<file path="config.mk">
export PLATFORM = asap7
export DESIGN_NAME = mac_tap_sequencer
export DESIGN_NICKNAME = d
export VERILOG_FILES = /design/src/rtl/mac_tap_sequencer.sv
export SDC_FILE = /design/constraint.sdc
export NUM_CORES = 1
export LEC_CHECK = 0
export CAP_MARGIN = 20
export CELL_PAD_IN_SITES_DETAIL_PLACEMENT = 0
export CELL_PAD_IN_SITES_GLOBAL_PLACEMENT = 2
export CORE_ASPECT_RATIO = 1.1
export CORE_MARGIN = 1.5
export CORE_UTILIZATION = 45
export CORNER = TC
export DETAILED_ROUTE_END_ITERATION = 6
export DONT_BUFFER_PORTS = 1
export PLACE_DENSITY = 0.91
export SLEW_MARGIN = 20
export SYNTH_ARGS = -nofsm -noshare
export SYNTH_HDL_FRONTEND = slang
export SYNTH_SLANG_ARGS = --single-unit
</file>
<file path="constraint.sdc">
# times in ps, capacitances in fF
create_clock -name clk -period 840 [get_ports clk]
set_input_delay 42 -clock clk [delete_from_list [all_inputs] [get_ports clk]]
set_output_delay 42 -clock clk [all_outputs]
set_load 2 [all_outputs]
</file>
<file path="src/rtl/mac_tap_sequencer.sv">
// mac_tap_sequencer: walks one MAC pipeline through a KernelSize-tap dot product per output pixel
module mac_tap_sequencer #(
    parameter int DataInWidth   = 8,
    parameter int DataOutWidth  = 16,
    parameter int AddrWidth     = 8,
    parameter int KernelSize    = 9,
    parameter int TimeoutCycles = 15
) (
    input  logic                    clk,
    input  logic                    reset,
    input  logic                    start,
    input  logic [DataOutWidth-1:0] bias,
    input  logic [AddrWidth-1:0]    w_base,
    input  logic [AddrWidth-1:0]    i_base,
    input  logic                    stall,
    output logic                    busy,
    output logic                    rd_en,
    output logic [AddrWidth-1:0]    w_addr,
    output logic [AddrWidth-1:0]    i_addr,
    input  logic [DataInWidth-1:0]  w_rdata,
    input  logic [DataInWidth-1:0]  i_rdata,
    output logic                    NOPIn,
    output logic [DataInWidth-1:0]  W_Data,
    output logic [DataInWidth-1:0]  I_Data,
    output logic [DataOutWidth-1:0] O_Data,
    input  logic [DataOutWidth-1:0] DataOut,
    input  logic                    NOPOut,
    output logic [DataOutWidth-1:0] result,
    output logic                    done,
    output logic                    error
);
    localparam int TW = $clog2(KernelSize + 1);
    localparam int CW = $clog2(TimeoutCycles + 1);
    typedef enum logic [2:0] {IDLE, FETCH, ISSUE, WAIT, DONE} state_t;
    state_t state, state_nx;
    logic [TW-1:0] tap;
    logic [CW-1:0] to_cnt;
    logic [AddrWidth-1:0] w_base_r, i_base_r;
    logic [DataOutWidth-1:0] acc, o_hold;
    logic [DataInWidth-1:0] w_hold, i_hold;
    logic last_tap, timed_out;
    assign last_tap  = tap == TW'(KernelSize - 1);
    assign timed_out = to_cnt == CW'(TimeoutCycles - 1);
    always_comb begin
        state_nx = state;
        unique case (state)
            IDLE:    state_nx = start ? FETCH : IDLE;
            FETCH:   state_nx = stall ? FETCH : ISSUE;
            ISSUE:   state_nx = WAIT;
            WAIT:    state_nx = !NOPOut ? (last_tap ? DONE : FETCH) : (timed_out ? DONE : WAIT);
            default: state_nx = IDLE;
        endcase
        busy   = state != IDLE;
        rd_en  = state == FETCH && !stall;
        NOPIn  = state != ISSUE;
        done   = state == DONE;
        w_addr = w_base_r + AddrWidth'(tap);
        i_addr = i_base_r + AddrWidth'(tap);
        // Operands are forwarded straight from the buffers during ISSUE and held afterwards
        W_Data = NOPIn ? w_hold : w_rdata;
        I_Data = NOPIn ? i_hold : i_rdata;
        O_Data = NOPIn ? o_hold : acc;
    end
    always_ff @(posedge clk or posedge reset) begin
        if (reset) begin
            state    <= IDLE;
            tap      <= '0;
            to_cnt   <= '0;
            w_base_r <= '0;
            i_base_r <= '0;
            acc      <= '0;
            o_hold   <= '0;
            w_hold   <= '0;
            i_hold   <= '0;
            result   <= '0;
            error    <= 1'b0;
        end else begin
            state <= state_nx;
            if (state == IDLE && start) begin
                acc      <= bias;
                w_base_r <= w_base;
                i_base_r <= i_base;
                tap      <= '0;
                error    <= 1'b0;
            end
            if (state == ISSUE) begin
                w_hold <= w_rdata;
                i_hold <= i_rdata;
                o_hold <= acc;
                to_cnt <= '0;
            end
            // A result arriving on the timeout cycle still counts as a capture
            if (state == WAIT) begin
                if (!NOPOut) begin
                    acc <= DataOut;
                    if (!last_tap)
                        tap <= tap + 1'b1;
                end else if (timed_out)
                    error <= 1'b1;
                else
                    to_cnt <= to_cnt + 1'b1;
            end
            if (state == DONE)
                result <= acc;
        end
    end
endmodule

</file>
==> results of run 1 <==
## metal layers
metal  GRT usage [%]  share of wire, %  routed length, µm
M6                 0                 0                  0
M5             3.780               7.1                100
M7                 0                 0                  0
M3             14.48                47                660
M4             4.451                13                191
M2             14.25                33                465
## worst max-delay path: cells and delay by family (launching register included)
| family | cells | cell delay, ps |
|---|---|---|
| buffers and inverters | 4 | 162 |
| AND/OR/NAND/NOR | 2 | 109 |
| AO/OA/AOI/OAI | 1 | 29 |
| flip-flops | 1 | 80 |
## registers in the layout, indices dropped and copies added, names as in the netlist
name      flops
i_hold        8
acc          16
o_hold       16
w_hold        8
w_base_r      8
to_cnt        4
i_base_r      8
tap           4
error         1
state         3
result       16
## path summary, 6_finish.rpt
path                                start           to  slack [ps]  depth (start not counted)
worst max-delay path             state[1]    W_Data[2]         335                          7
worst min-delay path                start       tap[3]           9                          3
worst max register to register   state[1]    w_hold[2]         423                          7
worst min register to register  o_hold[8]    o_hold[8]          62                          1
max in group asynchronous           reset  w_base_r[2]         746                          3
min in group asynchronous           reset    w_hold[2]          14                          3
## per-stage QoR
stage / setup slack, ps / util (%)
after floorplan: 504.8 / -
after global placement: 390.3 / 49.62
after detailed placement: 376.7 / 49.62
after CTS: 301.7 / 55.87
after global routing: 314.0 / 57.10
final: 335.0 / 57.10
## layout make-up
class                   instances  area, µm²  area share, %
clock buffers                  14      1.589          1.958
clock inverters                 1    0.07290        0.08980
inverters                      39      1.764          2.173
multi-input cells             243      26.94          33.19
flip-flops and latches         92      34.88          42.96
well taps                      92      2.683          3.305
tie cells                      92      4.024          4.957
repair buffers                120      9.229          11.37
## cell usage after synthesis (all sizes together)
cell type  instances  area (µm²)
TIEHI              1     0.04374
NOR3               3      0.4811
AO22               3      0.3937
INV               39       1.720
AO32               2      0.2333
XOR2               9       1.443
OAI22             17       2.479
NOR2               4      0.4666
DFFASRHQN         92       34.88
MAJ                8       1.050
OA21              49       5.001
AO21               9      0.7873
AO211              1      0.2333
AND2              21       1.895
NAND2             48       4.199
OAI21              3      0.3499
AND4               6      0.6124
AOI21             32       3.732
XNOR2              9       1.443
OA211              1      0.1166
OR5                1      0.1166
BUF               23       2.027
OR4                5      0.5103
AND3               6      0.6415
OR3                4      0.3499
FA                 2      0.4082
## repair_timing
action | CTS | global route
resized for setup | 0 | 0
hold buffers | 99 | 16
endpoints found under the hold margin | 73 | 16
## power by group through the flow
| stage | combinational, W | clock (W) | sequential (W) |
|---|---|---|---|
| 6_report | 0.000332 | 0.0000739 | 0.000255 |
| 5_1_grt | 0.000348 | 0.0000797 | 0.000259 |
| 4_1_cts | 0.000327 | 0.0000756 | 0.000255 |
| 3_5_place_dp | 0.000287 | 0 | 0.000259 |
| 3_3_place_gp | 0.000284 | 0 | 0.000258 |
| 2_1_floorplan | 0.000268 | 0 | 0.000251 |
## cells by family after synthesis
| group | share of synthesized area, % |
|---|---|
| AOI/OAI and AO/OA | 20.31 |
| and+or+nand+nor | 14.13 |
| DFF | 53.16 |
| buffers and inverters | 5.711 |
| xor gates and xnor gates | 4.400 |
| adders and majority gates | 2.222 |
| other | 0.06667 |
==> flow_metrics.py, run 1 <==
metrics = {
    "run_status": {
        "outcome": "finished clean",
    },
    "cells_and_area": {
        "layout_common_cells": "BUFx2, DFFASRHQNx1, TIEHIx1, OA21x2, NAND2x1",
        "fillers": 695,
        "design_area_um2": 81.18,
        "drive_gt1_share_pct": 39.77,
        "num_antenna_cells": 0,
        "nets": 668,
        "fin_cells": 693,
        "layout-area-overhead-vs-synth_pct": 23.73,
        "final_common_cell": "BUFx2",
    },
    "die": {
        "die_area_um2": 227.3,
        "fp.dieW_um": 14.51,
        "start_util_pct": 46.14,
        "coreArea_um2": 142.2,
        "num_rows": 46,
        "die_h_um": 15.66,
        "boundaryPins": 138,
    },
    "critical_path": {
        "path_class": "flop to primary output",
        "critPathSlowestCell": "AND3x1",
        "cpPeakStageDelay_ps": 93,
        "critPathArrivalTime_ps": 463,
        "worst-endpoint-required_ps": 798,
        "start_kind": "flop",
        "critPathMaxFanout": 26,
        "cp_cell_sequence": "INVx1 -> AND3x1 -> INVx2 -> BUFx12f -> BUFx16f -> NAND2x1 -> OA21x2",
        "worst_setup_path_end_kind": "primary output",
    },
    "clock_network": {
        "cts_tree": "built",
        "postCtsSetupRepairBufs": 0,
        "clkLatencyLatePin_ps": 64,
        "clock-root-buffer": "BUFx4",
        "cts_buffer_depth": 2,
        "clkSinkCount": 92,
        "clk_pin_slew_ps": 25,
        "cts_buffers": 9,
        "htreeDepth": 3,
    },
    "power": {
        "power.internal_w": 0.0004007,
        "seq_power_share_pct": 38.6,
        "pwr-share-clk_pct": 11.2,
        "power_switching_w": 0.0002600,
        "ir_drop_mv": 1.663,
        "power.leakage_nw": 55.04,
        "netSwitchingFraction_pct": 39.35,
        "combPwrFrac_pct": 50.2,
        "power.density_nw_per_um2": 8139,
        "power_w": 0.0006607,
    },
    "global_routing": {
        "grt_pass1_vias": 4255,
        "track_usage_pct": 7.485,
        "grt_first_pass_wirelength_um": 2140,
        "grt.overflow.total": 0,
        "grt_max_degree": 69,
    },
    "routing": {
        "drt_iter0_drc": 124,
        "first_pass_iters": 4,
        "vias_per_cell": 6.488,
        "drtAntennaViolNets": 0,
        "vias": 4496,
        "totalWireLength_um": 1418,
        "wl_per_cell_um": 2.046,
        "route.detailed.drc": 0,
    },
    "place": {
        "post-dp-hpwl_um": 1004,
        "place_area_um2": 70.55,
        "gp_congestion": 0.5385,
        "portBuffers": 0,
        "dpl.cell_count": 561,
    },
    "synth": {
        "yosysSeqAreaShare_pct": 53.16,
        "synthCells": 398,
        "synth_area_um2": 65.61,
        "synth_seq_cells": 92,
        "yosysWarnings": 1,
        "ys_types": 32,
        "synth.avg_cell_area_um2": 0.1648,
    },
    "sta": {
        "setup-tns-final_ps": 0,
        "worst_pin_slew_ps": 244.9,
        "period_needed_ps": 505.0,
        "setup_viol": 0,
        "rsz0062_at_grt": "no",
        "fin_crit_sh_pct": 60.12,
        "max_freq_mhz": 1980,
        "relSlewSlack_pct": 23.48,
        "hold_viol_final": 0,
        "slew_viol_final": 0,
        "fin_hold_ws_ps": 9.341,
        "finalClockSkew_ps": 3.646,
    },
    "job": {
        "drv_cap": 0,
    },
    "worst_hold_path": {
        "hold_class": "input port to flop",
    },
}
Note: power is estimated with default switching activity, not from simulation.
==> run 2: changes to the inputs <==
--- a/config.mk
+++ b/config.mk
@@ -5,16 +5,17 @@
 export SDC_FILE = /design/constraint.sdc
 export NUM_CORES = 1
 export LEC_CHECK = 0
+export ABC_AREA = 1
 export CAP_MARGIN = 20
 export CELL_PAD_IN_SITES_DETAIL_PLACEMENT = 0
 export CELL_PAD_IN_SITES_GLOBAL_PLACEMENT = 2
 export CORE_ASPECT_RATIO = 1.1
 export CORE_MARGIN = 1.5
-export CORE_UTILIZATION = 45
+export CORE_UTILIZATION = 42
 export CORNER = TC
 export DETAILED_ROUTE_END_ITERATION = 6
 export DONT_BUFFER_PORTS = 1
-export PLACE_DENSITY = 0.91
+export PLACE_DENSITY = 0.87
 export SLEW_MARGIN = 20
 export SYNTH_ARGS = -nofsm -noshare
 export SYNTH_HDL_FRONTEND = slang
==> constraint.sdc (replaced) <==
# times in ps, capacitances in fF
create_clock -name clk -period 510 [get_ports clk]
set_input_delay 25.5 -clock clk [delete_from_list [all_inputs] [get_ports clk]]
set_output_delay 25.5 -clock clk [all_outputs]
set_load 2 [all_outputs]
==> run 2 against run 1 <==
- global-route usage barely moved
- critical path depth fell by 3
- area after synthesis rose by 7.6%
- largest cell class unchanged
==> flow_metrics.py, run 2 <==
metrics = {
    "routing": {
        "vias_per_cell": 6.181,
        "vias": 5050,
        "drt_iter0_drc": 85,
        "first_pass_iters": 3,
        "drtAntennaViolNets": 0,
        "totalWireLength_um": 1566,
        "route.detailed.drc": 0,
        "wl_per_cell_um": 1.917,
    },
    "sta": {
        "period_needed_ps": 387.8,
        "setup-tns-final_ps": 0,
        "fin_crit_sh_pct": 76.04,
        "rsz0062_at_grt": "no",
        "max_freq_mhz": 2579,
        "finalClockSkew_ps": 4.426,
        "worst_pin_slew_ps": 171.9,
        "slew_viol_final": 0,
        "hold_viol_final": 0,
        "setup_viol": 0,
        "relSlewSlack_pct": 46.29,
    },
    "synth": {
        "synthXorXnorAreaFrac_pct": 4.770,
        "synth_common_cells": "DFFASRHQNx1, NOR2x1, INVx1",
        "synth_compound_area_share_pct": 18.29,
        "ys_async_sr_fraction_pct": 100.0,
        "synth_area_um2": 70.61,
        "yosysWarnings": 1,
        "synth_ff_type": "DFFASRHQNx1",
        "ys_types": 31,
        "synth_comb_area_leader": "simple AND/OR/NAND/NOR gates",
        "synth_seq_cells": 92,
        "yosysSeqAreaShare_pct": 49.39,
        "synth.top_cell.area_share_pct": 49.39,
        "yosys-top-cells-area": "DFFASRHQNx1, NOR2x1, AO21x1, AOI211x1, OAI21x1",
        "yosys.area_share.adder_pct": 0.5782,
        "synthSimpleGateAreaFrac_pct": 20.55,
        "yosysTopAreaCell": "DFFASRHQNx1",
        "synthCells": 463,
        "synth.most_common_cell": "DFFASRHQNx1",
        "synth.avg_cell_area_um2": 0.1525,
    },
    "place": {
        "post-dp-hpwl_um": 1112,
        "portBuffers": 0,
        "gp_congestion": 0.5594,
        "place_area_um2": 75.79,
    },
    "critical_path": {
        "cpPeakStageDelay_ps": 125,
        "critPathSlowestCell": "DFFASRHQNx1",
        "crit_family": "flip-flops",
        "worst_setup_path_end_kind": "primary output",
        "cp_cell_sequence": "NOR2x1 -> BUFx3 -> NOR2x1 -> AO21x1",
        "path_class": "flop to primary output",
        "critPathMaxFanout": 37,
        "path_buf_inv": 1,
        "start_kind": "flop",
        "cp_common_cell": "NOR2x1",
        "critPathArrivalTime_ps": 362,
        "worst-endpoint-required_ps": 485,
    },
    "clock_network": {
        "clk_pin_slew_ps": 29,
        "cts_resized": 0,
        "postCtsSetupRepairBufs": 0,
        "cts_tree": "built",
        "cts_buffer_depth": 2,
        "cts_hold_buf": 131,
        "htreeDepth": 3,
        "clkLatencyLatePin_ps": 66,
        "cts_buffers": 9,
        "clock-root-buffer": "BUFx4",
        "clkSinkCount": 92,
    },
    "worst_hold_path": {
        "hold_class": "input port to flop",
    },
    "cells_and_area": {
        "final_core_util_pct": 55.27,
        "layout-area-overhead-vs-synth_pct": 27.50,
        "num_antenna_cells": 0,
        "nets": 785,
        "layout_common_cells": "BUFx2, DFFASRHQNx1, TIEHIx1, NOR2x1, INVx1",
        "fillers": 847,
        "final_common_cell": "BUFx2",
        "design_area_um2": 90.03,
        "reg_top3": "acc (16), o_hold (16), result (16)",
        "drive_gt1_share_pct": 34.21,
    },
    "global_routing": {
        "grt.m4_usage_pct": 4.102,
        "track_usage_pct": 7.448,
        "top_usage_layer": "M2",
        "grt_pass1_vias": 4742,
        "use_m3_pct": 14.45,
        "use_m2_pct": 15.59,
        "grt_first_pass_wirelength_um": 2413,
        "grt.overflow.total": 0,
        "grt_max_degree": 54,
    },
    "power": {
        "power.leakage_nw": 60.04,
        "power.density_nw_per_um2": 11850,
        "ir_drop_mv": 2.696,
    },
    "die": {
        "die_h_um": 16.60,
        "fp.dieW_um": 15.36,
        "num_rows": 49,
        "boundaryPins": 138,
        "die_area_um2": 255.0,
        "coreArea_um2": 162.9,
        "start_util_pct": 43.35,
    },
    "job": {
        "drv_cap": 0,
    },
    "run_status": {
        "outcome": "finished clean",
    },
}
## run 2: cell count changes after synthesis, sizes merged, moves of 6 or more
cell,delta
OAI22,-14
AND4,-6
XOR2,+6
AOI21,-24
OA21,-31
NAND2,-16
AOI211,+16
INV,+13
OAI21,+21
AO21,+33
MAJ,-8
NOR2,+76
OR3,+17
AND2,-16
## run 2: final timing paths
check	cells after the start	slack, ps	from	to
worst max-delay path	4	122	state[1]	W_Data[2]
worst min-delay path	3	6	w_rdata[4]	w_hold[4]
worst max register to register	6	129	state[1]	acc[12]
worst min register to register	1	60	o_hold[4]	o_hold[4]
max in group asynchronous	5	387	reset	to_cnt[1]
min in group asynchronous	4	6	reset	state[2]
## run 2: cell type report
class	instances	area [µm²]	area share, %
Clock buffer	11	1.166	1.296
Clock inverter	5	0.7582	0.8421
Inverter	52	2.333	2.591
Multi-Input combinational cell	293	31.20	34.66
Sequential cell	92	34.88	38.74
Tap cell	98	2.858	3.174
Tie cell	92	4.024	4.470
Timing Repair Buffer	174	12.82	14.23
## run 2: tightest hold or removal path: cells and delay by family
kind | cells | cell delay (ps)
AOI/OAI and AO/OA | 1 | 28
buffers and inverters | 2 | 38
## run 2: cells by family (layout without fill, tap and decap cells)
kind of cell,count (synthesis),after routing
buf+inv,77,242
simple gates,156,156
flops,92,92
fa+ha+maj,2,2
xor+xnor,21,21
compound gates,114,114
other cells,1,92
## run 2: routing by layer
layer / vias up / wire, µm / share of wire (%)
M2: 2775 / 557 / 36
M4: 81 / 174 / 11
M3: 297 / 770 / 49
M5: 2 / 63 / 4.0
M7: - / 0 / 0
M1: 1895 / - / -
M6: 0 / 0 / 0
## run 2: where the power goes
group | leakage [nW] | switching (W) | internal [W]
combinational | 42.3 | 0.000296 | 0.000248
sequential | 15.6 | 0.0000826 | 0.000314
clock | 2.07 | 0.0000790 | 0.0000471
total | 60.0 | 0.000458 | 0.000609
## run 2: through the flow
stage / setup slack [ps] / hold slack, ps / power, W / cells
final: 122.2 / 6.044 / 0.001066 / 817
after CTS: 125.5 / -27.22 / 0.001064 / 779
after global routing: 103.2 / 2.624 / 0.001111 / 817
after detailed placement: 172.7 / 32.45 / 0.0008536 / 632
after global placement: 174.7 / 32.13 / 0.0008470 / 632
after floorplan: 241.8 / 31.70 / 0.0008148 / 554
==> run 3: changes to the inputs <==
--- a/config.mk
+++ b/config.mk
@@ -5,17 +5,17 @@
 export SDC_FILE = /design/constraint.sdc
 export NUM_CORES = 1
 export LEC_CHECK = 0
-export ABC_AREA = 1
+export ABC_AREA = 0
 export CAP_MARGIN = 20
 export CELL_PAD_IN_SITES_DETAIL_PLACEMENT = 0
 export CELL_PAD_IN_SITES_GLOBAL_PLACEMENT = 2
 export CORE_ASPECT_RATIO = 1.1
 export CORE_MARGIN = 1.5
-export CORE_UTILIZATION = 42
+export CORE_UTILIZATION = 38
 export CORNER = TC
 export DETAILED_ROUTE_END_ITERATION = 6
 export DONT_BUFFER_PORTS = 1
-export PLACE_DENSITY = 0.87
+export PLACE_DENSITY = 0.82
 export SLEW_MARGIN = 20
 export SYNTH_ARGS = -nofsm -noshare
 export SYNTH_HDL_FRONTEND = slang
==> constraint.sdc (replaced) <==
# times in ps, capacitances in fF
create_clock -name clk -period 340 [get_ports clk]
set_input_delay 17 -clock clk [delete_from_list [all_inputs] [get_ports clk]]
set_output_delay 17 -clock clk [all_outputs]
set_load 2 [all_outputs]
==> run 3 against run 2 <==
- the flow now finishes with violations (negative setup slack)
- critical path depth grew 3
- first-iteration DRC count is 27% lower
- clock-buffer cell count is 3 higher
- sequential power grew 57%
- cell area decreased by 1.7%
- via count is 2.9% lower
- critical endpoint is now i_addr[7]
- largest power group unchanged
==> flow_metrics.py, run 3 (synthesized netlist as in run 1, its figures left out) <==
metrics = {
    "critical_path": {
        "start_kind": "flop",
        "worst_setup_path_end_kind": "primary output",
        "worst-endpoint-required_ps": 323,
        "critPathMaxFanout": 4,
        "path_class": "flop to primary output",
        "critPathArrivalTime_ps": 339,
    },
    "clock_network": {
        "clkLatencyLatePin_ps": 65,
        "cts_tree": "built",
        "clk_pin_slew_ps": 28,
        "clock-root-buffer": "BUFx4",
        "cts_buffers": 9,
        "clkSinkCount": 92,
        "htreeDepth": 3,
        "cts_buffer_depth": 2,
    },
    "die": {
        "die_area_um2": 260.6,
        "boundaryPins": 138,
        "start_util_pct": 38.96,
        "die_h_um": 16.78,
        "coreArea_um2": 168.4,
        "fp.dieW_um": 15.53,
        "num_rows": 50,
    },
    "run_status": {
        "outcome": "complete, but fails checks",
        "violations": "negative setup slack",
    },
    "global_routing": {
        "use_m2_pct": 15.30,
        "grt_max_degree": 49,
        "grt_first_pass_wirelength_um": 2396,
        "grt.overflow.total": 0,
        "use_m3_pct": 14.24,
        "grt.m4_usage_pct": 3.598,
        "track_usage_pct": 7.287,
        "top_usage_layer": "M2",
        "grt_pass1_vias": 4394,
    },
    "routing": {
        "first_pass_iters": 2,
        "drt_iter0_drc": 62,
        "route.detailed.drc": 0,
        "totalWireLength_um": 1625,
        "wl_per_cell_um": 2.052,
        "vias_per_cell": 6.194,
        "drtAntennaViolNets": 0,
        "vias": 4906,
    },
    "sta": {
        "fin_crit_sh_pct": 104.6,
        "finalClockSkew_ps": 4.781,
        "final.setup.worst_slack_ps": -15.64,
        "hold_viol_final": 0,
        "setup_viol": 4,
        "worst_pin_slew_ps": 226.3,
        "max_freq_mhz": 2812,
        "period_needed_ps": 355.6,
        "relSlewSlack_pct": 29.28,
        "slew_viol_final": 0,
        "setup-tns-final_ps": -48.18,
        "rsz0062_at_grt": "yes",
    },
    "power": {
        "power.internal_w": 0.001074,
        "pwr-share-clk_pct": 11.4,
        "power.leakage_nw": 63.58,
        "power_switching_w": 0.0006797,
        "ir_drop_mv": 3.681,
        "netSwitchingFraction_pct": 38.76,
        "power.density_nw_per_um2": 19830,
        "combPwrFrac_pct": 53.2,
        "seq_power_share_pct": 35.4,
    },
    "place": {
        "place_area_um2": 72.10,
        "gp_congestion": 0.5607,
        "post-dp-hpwl_um": 1082,
        "portBuffers": 0,
    },
    "cells_and_area": {
        "final_common_cell": "BUFx2",
        "reg_top3": "acc (16), o_hold (16), result (16)",
        "design_area_um2": 88.46,
        "layout_common_cells": "BUFx2, DFFASRHQNx1, TIEHIx1, OA21x2, NAND2x1",
        "num_antenna_cells": 0,
        "layout-area-overhead-vs-synth_pct": 34.82,
        "drive_gt1_share_pct": 47.98,
        "nets": 760,
    },
    "worst_hold_path": {
        "hold_class": "input port to flop",
    },
    "job": {
        "drv_cap": 0,
    },
}
## run 3: cell types whose count changed in the layout (fill, tap and decap cells not counted), moves of 16 or more
| cell | before | now |
|---|---|---|
| NOR2x1 | 79 | 2 |
| AO21x1 | 42 | 9 |
| OA21x2 | 18 | 49 |
| AOI21x1 | 8 | 32 |
| BUFx3 | 4 | 27 |
| OAI21x1 | 24 | 3 |
| NAND2x1 | 29 | 47 |
| OR3x1 | 21 | 4 |
| AND2x2 | 4 | 20 |
| AOI211x1 | 16 | 0 |
## run 3: final timing paths
path | from | endpoint | slack (ps) | cells after the start
max | tap[0] | i_addr[7] | -16 | 7
min | bias[8] | acc[8] | 4 | 5
max reg2reg | state[0] | acc[0] | 20 | 8
min reg2reg | o_hold[15] | o_hold[15] | 55 | 1
max in group asynchronous | reset | acc[0] | 230 | 5
min in group asynchronous | reset | w_base_r[7] | 16 | 5
## run 3: critical path, stage by stage (launching register included)
cell,delay [ps]
DFFASRHQNx1,59
BUFx3,28
NOR2x2,15
FAx1,27
MAJx2,36
MAJx2,31
OR4x1,39
XOR2x2,38
## run 3: area by class of cell
type | instances | area (µm²)
well taps | 100 | 2.916
tie cells | 92 | 4.024
flip-flops and latches | 92 | 34.88
repair buffers | 212 | 16.07
inverters | 39 | 1.793
fillers | 856 | 79.94
clock buffers | 14 | 1.779
multi-input cells | 243 | 27.00
## run 3: layer usage
metal | up-vias | wire length (µm)
M7 | - | 0
M5 | 0 | 84
M1 | 1807 | -
M4 | 83 | 174
M6 | 0 | 0
M2 | 2712 | 576
M3 | 304 | 789
## run 3: through the flow
step / setup WS, ps / cells / utilization, % / total power [W] / hold slack [ps]
2_1_floorplan: 29.84 / 489 / - / 0.001283 / 24.35
3_3_place_gp: 31.34 / 582 / 42.81 / 0.001371 / 24.81
3_5_place_dp: 26.69 / 582 / 42.81 / 0.001379 / 25.35
4_1_cts: -18.64 / 728 / 49.67 / 0.001733 / -16.69
5_1_grt: -29.94 / 792 / 52.53 / 0.001823 / 0.3216
6_report: -15.64 / 792 / 52.53 / 0.001754 / 4.105
## run 3: power by group through the flow
stage | logic, W | clock network, W | registers [W]
after global routing | 0.000979 | 0.000213 | 0.000631
after detailed placement | 0.000743 | 0 | 0.000636
after global placement | 0.000738 | 0 | 0.000633
after floorplan | 0.000663 | 0 | 0.000620
after CTS | 0.000908 | 0.000203 | 0.000622
final | 0.000932 | 0.000200 | 0.000621
## run 3: timing repair
action,in CTS,in global routing
resized for setup,1,2
pin swaps,11,5
hold endpoints to repair,104,49
hold buffers,123,59
setup endpoints to repair,20,21
setup buffers,9,5
